==> src/rtl/mem_arb_pkg.sv <==
// ---------------------------------------------------------------------------
// mem_arb_pkg : shared encodings for the IF/D memory port arbiter
// Revision    : 1.0
// ---------------------------------------------------------------------------
`default_nettype none

package mem_arb_pkg;

  localparam logic [1:0] ST_IDLE    = 2'd0;
  localparam logic [1:0] ST_BUSY_IF = 2'd1;
  localparam logic [1:0] ST_BUSY_D  = 2'd2;

  typedef enum logic {
    OWN_IF = 1'b0,
    OWN_D  = 1'b1
  } owner_t;

endpackage

`default_nettype wire

==> src/rtl/arb_prio_sel.sv <==
// ---------------------------------------------------------------------------
// arb_prio_sel : D-over-IF priority select with anti-starvation counter
// Revision     : 1.0
// ---------------------------------------------------------------------------
`default_nettype none

module arb_prio_sel #(
  parameter int STARVE_MAX = 4
) (
  input  logic clk,
  input  logic reset,
  input  logic idle_i,
  input  logic arb_en_i,
  input  logic if_cand_i,
  input  logic d_cand_i,
  input  logic if_req_i,
  output logic grant_if_o,
  output logic grant_d_o
);

  localparam int CTR_W = (STARVE_MAX < 1) ? 1 : $clog2(STARVE_MAX + 1);
  localparam logic [CTR_W-1:0] C_MAX = CTR_W'(STARVE_MAX);

  logic [CTR_W-1:0] starve_q, starve_d;
  logic             force_if;

  assign force_if   = (starve_q == C_MAX) && if_cand_i;
  assign grant_if_o = arb_en_i && if_cand_i && (!d_cand_i || force_if);
  assign grant_d_o  = arb_en_i && d_cand_i && !grant_if_o;

  // Counts D wins that bypassed a waiting fetch; raw if_req decides "waiting".
  always_comb begin
    starve_d = starve_q;
    if (grant_if_o) begin
      starve_d = '0;
    end else if (grant_d_o && if_req_i) begin
      if (starve_q != C_MAX) starve_d = starve_q + CTR_W'(1);
    end else if (idle_i && !if_req_i) begin
      starve_d = '0;
    end
  end

  always_ff @(posedge clk) begin
    if (reset) starve_q <= '0;
    else       starve_q <= starve_d;
  end

endmodule

`default_nettype wire

==> src/rtl/mem_port_arbiter.sv <==
// ---------------------------------------------------------------------------
// mem_port_arbiter : shares one memory port between instruction fetch and data
// Build option     : MEM_ARB_BACK_TO_BACK_EN re-arbitrates in the ack cycle
// Revision         : 1.0
// ---------------------------------------------------------------------------
`default_nettype none

module mem_port_arbiter
  import mem_arb_pkg::*;
#(
  parameter int ADDR_W     = 32,
  parameter int DATA_W     = 32,
  parameter int STARVE_MAX = 4
) (
  input  logic                clk,
  input  logic                reset,
  input  logic                if_req,
  input  logic [ADDR_W-1:0]   if_addr,
  input  logic                if_kill,
  output logic                if_ready,
  output logic [DATA_W-1:0]   if_rdata,
  input  logic                d_req,
  input  logic                d_we,
  input  logic [DATA_W/8-1:0] d_be,
  input  logic [ADDR_W-1:0]   d_addr,
  input  logic [DATA_W-1:0]   d_wdata,
  output logic                d_ready,
  output logic [DATA_W-1:0]   d_rdata,
  output logic                mem_req,
  output logic                mem_we,
  output logic [DATA_W/8-1:0] mem_be,
  output logic [ADDR_W-1:0]   mem_addr,
  output logic [DATA_W-1:0]   mem_wdata,
  input  logic                mem_ack,
  input  logic [DATA_W-1:0]   mem_rdata
);

  localparam int BE_W = DATA_W / 8;

  logic [1:0]        state_q, state_d;
  logic              kill_pend_q, kill_pend_d;
  logic              mem_req_q, mem_req_d;
  logic              mem_we_q, mem_we_d;
  logic [BE_W-1:0]   mem_be_q, mem_be_d;
  logic [ADDR_W-1:0] mem_addr_q, mem_addr_d;
  logic [DATA_W-1:0] mem_wdata_q, mem_wdata_d;

  logic   idle, busy_if, busy_d, ack_if, ack_d, done;
  logic   arb_en, if_cand, d_cand;
  logic   grant_if, grant_d, grant_any;
  owner_t sel_own;

  assign idle    = (state_q == ST_IDLE);
  assign busy_if = (state_q == ST_BUSY_IF);
  assign busy_d  = (state_q == ST_BUSY_D);
  assign ack_if  = busy_if && mem_ack;
  assign ack_d   = busy_d && mem_ack;
  assign done    = ack_if || ack_d;

`ifdef MEM_ARB_BACK_TO_BACK_EN
  // The finishing owner is excluded: its req is still high during its own ack.
  assign arb_en  = idle || done;
  assign if_cand = if_req && !if_kill && !busy_if;
  assign d_cand  = d_req && !busy_d;
`else
  assign arb_en  = idle;
  assign if_cand = if_req && !if_kill;
  assign d_cand  = d_req;
`endif

  arb_prio_sel #(
    .STARVE_MAX (STARVE_MAX)
  ) u_prio (
    .clk        (clk),
    .reset      (reset),
    .idle_i     (idle),
    .arb_en_i   (arb_en),
    .if_cand_i  (if_cand),
    .d_cand_i   (d_cand),
    .if_req_i   (if_req),
    .grant_if_o (grant_if),
    .grant_d_o  (grant_d)
  );

  assign grant_any = grant_if || grant_d;
  assign sel_own   = grant_d ? OWN_D : OWN_IF;

  always_ff @(posedge clk) begin
    if (reset) state_q <= ST_IDLE;
    else       state_q <= state_d;
  end

  always_comb begin
    state_d = state_q;
    case (state_q)
      ST_IDLE: begin
        if (grant_any) state_d = (sel_own == OWN_D) ? ST_BUSY_D : ST_BUSY_IF;
      end
      ST_BUSY_IF, ST_BUSY_D: begin
        if (mem_ack) begin
          if (grant_any) state_d = (sel_own == OWN_D) ? ST_BUSY_D : ST_BUSY_IF;
          else           state_d = ST_IDLE;
        end
      end
      default: state_d = ST_IDLE;
    endcase
  end

  always_comb begin
    if_ready = !reset && ack_if && !kill_pend_q && !if_kill;
    d_ready  = !reset && ack_d;
    if_rdata = busy_if ? mem_rdata : '0;
    d_rdata  = busy_d ? mem_rdata : '0;
  end

  // Request fields are captured once at grant and held until the ack.
  always_comb begin
    mem_req_d   = mem_req_q;
    mem_we_d    = mem_we_q;
    mem_be_d    = mem_be_q;
    mem_addr_d  = mem_addr_q;
    mem_wdata_d = mem_wdata_q;
    if (grant_any) begin
      mem_req_d = 1'b1;
      if (sel_own == OWN_D) begin
        mem_we_d    = d_we;
        mem_be_d    = d_be;
        mem_addr_d  = d_addr;
        mem_wdata_d = d_wdata;
      end else begin
        mem_we_d    = 1'b0;
        mem_be_d    = '1;
        mem_addr_d  = if_addr;
        mem_wdata_d = '0;
      end
    end else if (done) begin
      mem_req_d = 1'b0;
    end
  end

  always_comb begin
    kill_pend_d = kill_pend_q;
    if (ack_if)                  kill_pend_d = 1'b0;
    else if (busy_if && if_kill) kill_pend_d = 1'b1;
  end

  always_ff @(posedge clk) begin
    if (reset) begin
      kill_pend_q <= 1'b0;
      mem_req_q   <= 1'b0;
      mem_we_q    <= 1'b0;
      mem_be_q    <= '0;
      mem_addr_q  <= '0;
      mem_wdata_q <= '0;
    end else begin
      kill_pend_q <= kill_pend_d;
      mem_req_q   <= mem_req_d;
      mem_we_q    <= mem_we_d;
      mem_be_q    <= mem_be_d;
      mem_addr_q  <= mem_addr_d;
      mem_wdata_q <= mem_wdata_d;
    end
  end

  assign mem_req   = mem_req_q;
  assign mem_we    = mem_we_q;
  assign mem_be    = mem_be_q;
  assign mem_addr  = mem_addr_q;
  assign mem_wdata = mem_wdata_q;

endmodule

`default_nettype wire
==> config.mk <==
export PLATFORM = asap7
export DESIGN_NAME = mem_port_arbiter
export DESIGN_NICKNAME = d
export VERILOG_FILES = /design/src/rtl/mem_arb_pkg.sv /design/src/rtl/arb_prio_sel.sv /design/src/rtl/mem_port_arbiter.sv
export SDC_FILE = /design/constraint.sdc
export NUM_CORES = 1
export LEC_CHECK = 0
export ABC_AREA = 1
export BUFFER_PORTS_ARGS = -buffer_cell BUFx2_ASAP7_75t_R
export CAP_MARGIN = 20
export CORE_MARGIN = 0.75
export CORE_UTILIZATION = 51
export CORNER = WC
export CTS_BUF_LIST = BUFx4_ASAP7_75t_R
export DETAILED_ROUTE_END_ITERATION = 7
export PLACE_DENSITY = 0.89
export SKIP_LAST_GASP = 1
export SYNTH_ARGS = -nofsm -noshare
export SYNTH_HDL_FRONTEND = slang
export SYNTH_SLANG_ARGS = --single-unit
==> constraint.sdc <==
# times in ps, capacitances in fF
create_clock -name clk -period 780 [get_ports clk]
set_clock_uncertainty 10 [all_clocks]
set_input_delay 156 -clock clk [delete_from_list [all_inputs] [get_ports clk]]
set_output_delay 156 -clock clk [all_outputs]
set_load 1 [all_outputs]
==> impl_metrics.toml <==
[status]
outcome = "finished, final reports clean"

[clock_tree]
postCtsSetupBuffers = 0
clk_pin_slew_ps = 41
cts-htree-levels = 3
clk_path_buf_depth = 2
clock_latency_ps = 91
cts_buffers = 9
clock-sinks = 76
cts_root_buf = "BUFx4"
ctsHoldBuffers = 0
cts_resized = 0
tritoncts = "done"

[finish]
n_antenna_cell = 0
stdcell_count = 845
syn_to_final_growth_pct = 34.4
nets = 899
fillCellCount = 626
final_core_util_pct = 69.9
drive_above_1_share_pct = 45.5

[timing]
report.final.slew_viol_count = 0
worst_slew_pin_slew_ps = 230
period_needed_ps = 702
finalCritPeriodShare_pct = 90.0
max_freq_mhz = 1420
setup-violations-final = 0
rsz0062_at_grt = "false"
relSlewSlack_pct = 28.1
hold_viol_final = 0
fin_tns_setup_ps = 0
fin_hold_ws_ps = 77.2

[worst_setup_path]
slowest_delay_ps = 179
cp.required_ps = 614
reg2reg_to = "mem_be[2]"
r2r-start = "state_q[0]"
timing.critical_path.to_type = "output pin"
slowest_stage = "DFFHQNx2"
cp_max_fo = 35
arrival_ps = 536
startpoint_type = "flip-flop"
r2r_slack_ps = 154
critPathKind = "reg2out"
r2r_cells = 7
cp_cell_sequence = "INVx2 > NOR2x1 > AND3x1 > BUFx2"

[hold_path]
worstHoldStart = "d_wdata[18]"
hold_end = "mem_wdata[18]"
hold_depth = 3
holdCritPathClass = "in2reg"

[routing]
routedWlPerCell_um = 1.83
first_pass_iters = 3
final_antenna_net_count = 0
avgViaCountPerCell = 6.41
drc = 0
wl_um = 1540
first_iter_violations = 122
routed-via-count = 5418

[yosys]
netlist_area_um2 = 61.3
synth_top_area_share_pct = 36.2
synth.most_common_cell = "INVx1"
synth_seq_cells = 76
yosysSeqAreaShare_pct = 36.2
synth_cells = 511
synth_common_cells = "INVx1, DFFHQNx1, AOI21x1"
syn_avg_cell_area_um2 = 0.120
yosysTopAreaCell = "DFFHQNx1"
synth.distinct_cells = 23
synth_warnings = 1
synth_ff_type = "DFFHQNx1"
synth_async_sr_flop_share_pct = 0
syn-num-nets = 650
yosys-top-cells-area = "DFFHQNx1, AOI21x1, AND3x1"

[pwr]
irDropWorstVdd_uv = 1550
power_density_mw_per_mm2 = 2810
combPwrFrac_pct = 31.1
p_leak_nw = 1040
seq_power_share_pct = 45.4
clock_power_share_pct = 23.6
swShare_pct = 33.0
intPower_uw = 154
switchingPower_uw = 76.5
finalPower_uw = 232

[global_route]
grt_overflow = 0
grt_pass1_vias = 5421
grt_max_degree = 47
grt_first_pass_wirelength_um = 2410
track_usage_pct = 11.9

[placed_design]
placed_cells = 829
dp_hpwl_um = 1250
numPortBuffers = 274
gp_congestion = 0.566

[die]
core-area_um2 = 118
io_pins = 275
initial_core_util_pct = 52.0
row_count = 40
dieArea_um2 = 155
die_w_um = 12.5
die_h_um = 12.5

[flow_run]
maxCapViolations = 0
## cell usage in the layout (no fill, tap or decap), types with 10 or more instances in the layout
master and count:
AOI22x1 33, NOR2x1 40, INVx1 81, BUFx2 275, AND3x1 65, AOI21x1 70, AND2x2 34, DFFHQNx1 74
AO21x1 35, NAND2x1 10
## cells by family (layout without fill, tap and decap cells)
group	count (synthesis)	after routing	synth area share (%)
AO/OA/AOI/OAI	150	150	28.3
XOR/XNOR	2	2	0.524
buffers and inverters	127	381	12.1
AND/OR/NAND/NOR	156	156	22.9
flip-flops	76	76	36.2
## power groups by stage
stage,clock network (mW),registers (mW),logic (mW)
floorplan,0,0.108,0.0492
global placement,0,0.109,0.0709
detailed placement,0,0.109,0.0721
CTS,0.0552,0.105,0.0724
global route,0.0580,0.106,0.0761
finish,0.0545,0.105,0.0719
## layer usage
metal  up-vias  track usage (%)  wire length, um
M7           -                0                0
M6           0                0                0
M5           0             4.15              102
M4         118             7.07              269
M3         451             22.8              669
M2        2685             24.9              502
M1        2164                -                -
## flip-flops by register name, indices dropped and copies added (netlist names)
register         cells
mem_addr            32
mem_be               4
state_q              2
kill_pend_q          1
mem_we               1
mem_wdata           32
mem_req              1
u_prio.starve_q      3
## critical path: cells and delay by family (launching register included)
| family | cells | cell delay, ps |
|---|---|---|
| flops | 1 | 179 |
| buf+inv | 2 | 166 |
| simple gates | 2 | 92 |
## worst max path at each step
stage | cells past startpoint | end | slack, ps | startpoint
finish | 4 | d_ready | 78 | state_q[0]
global route | 4 | d_ready | 61 | state_q[0]
CTS | 4 | d_ready | 84 | state_q[0]
detailed placement | 9 | mem_be[0] | 147 | if_kill
global placement | 9 | mem_be[2] | 155 | if_kill
floorplan | 9 | mem_be[0] | 332 | if_kill
## stage by stage
step,area (um2),setup WS (ps)
after floorplan,61.3,332
after global placement,80.6,155
after detailed placement,80.6,147
after CTS,82.3,84.4
after global routing,82.3,60.5
final,82.3,78.0
## cell type report
cell class,instances,area (um2),area share (%)
Sequential cell,76,22.2,27.0
Clock buffer,9,0.919,1.12
Inverter,85,3.81,4.62
Tap cell,80,2.33,2.83
Timing Repair Buffer,280,20.6,25.0
Multi-Input combinational cell,308,31.7,38.5
Clock inverter,7,0.846,1.03
Note: power is estimated with default switching activity, not from simulation.
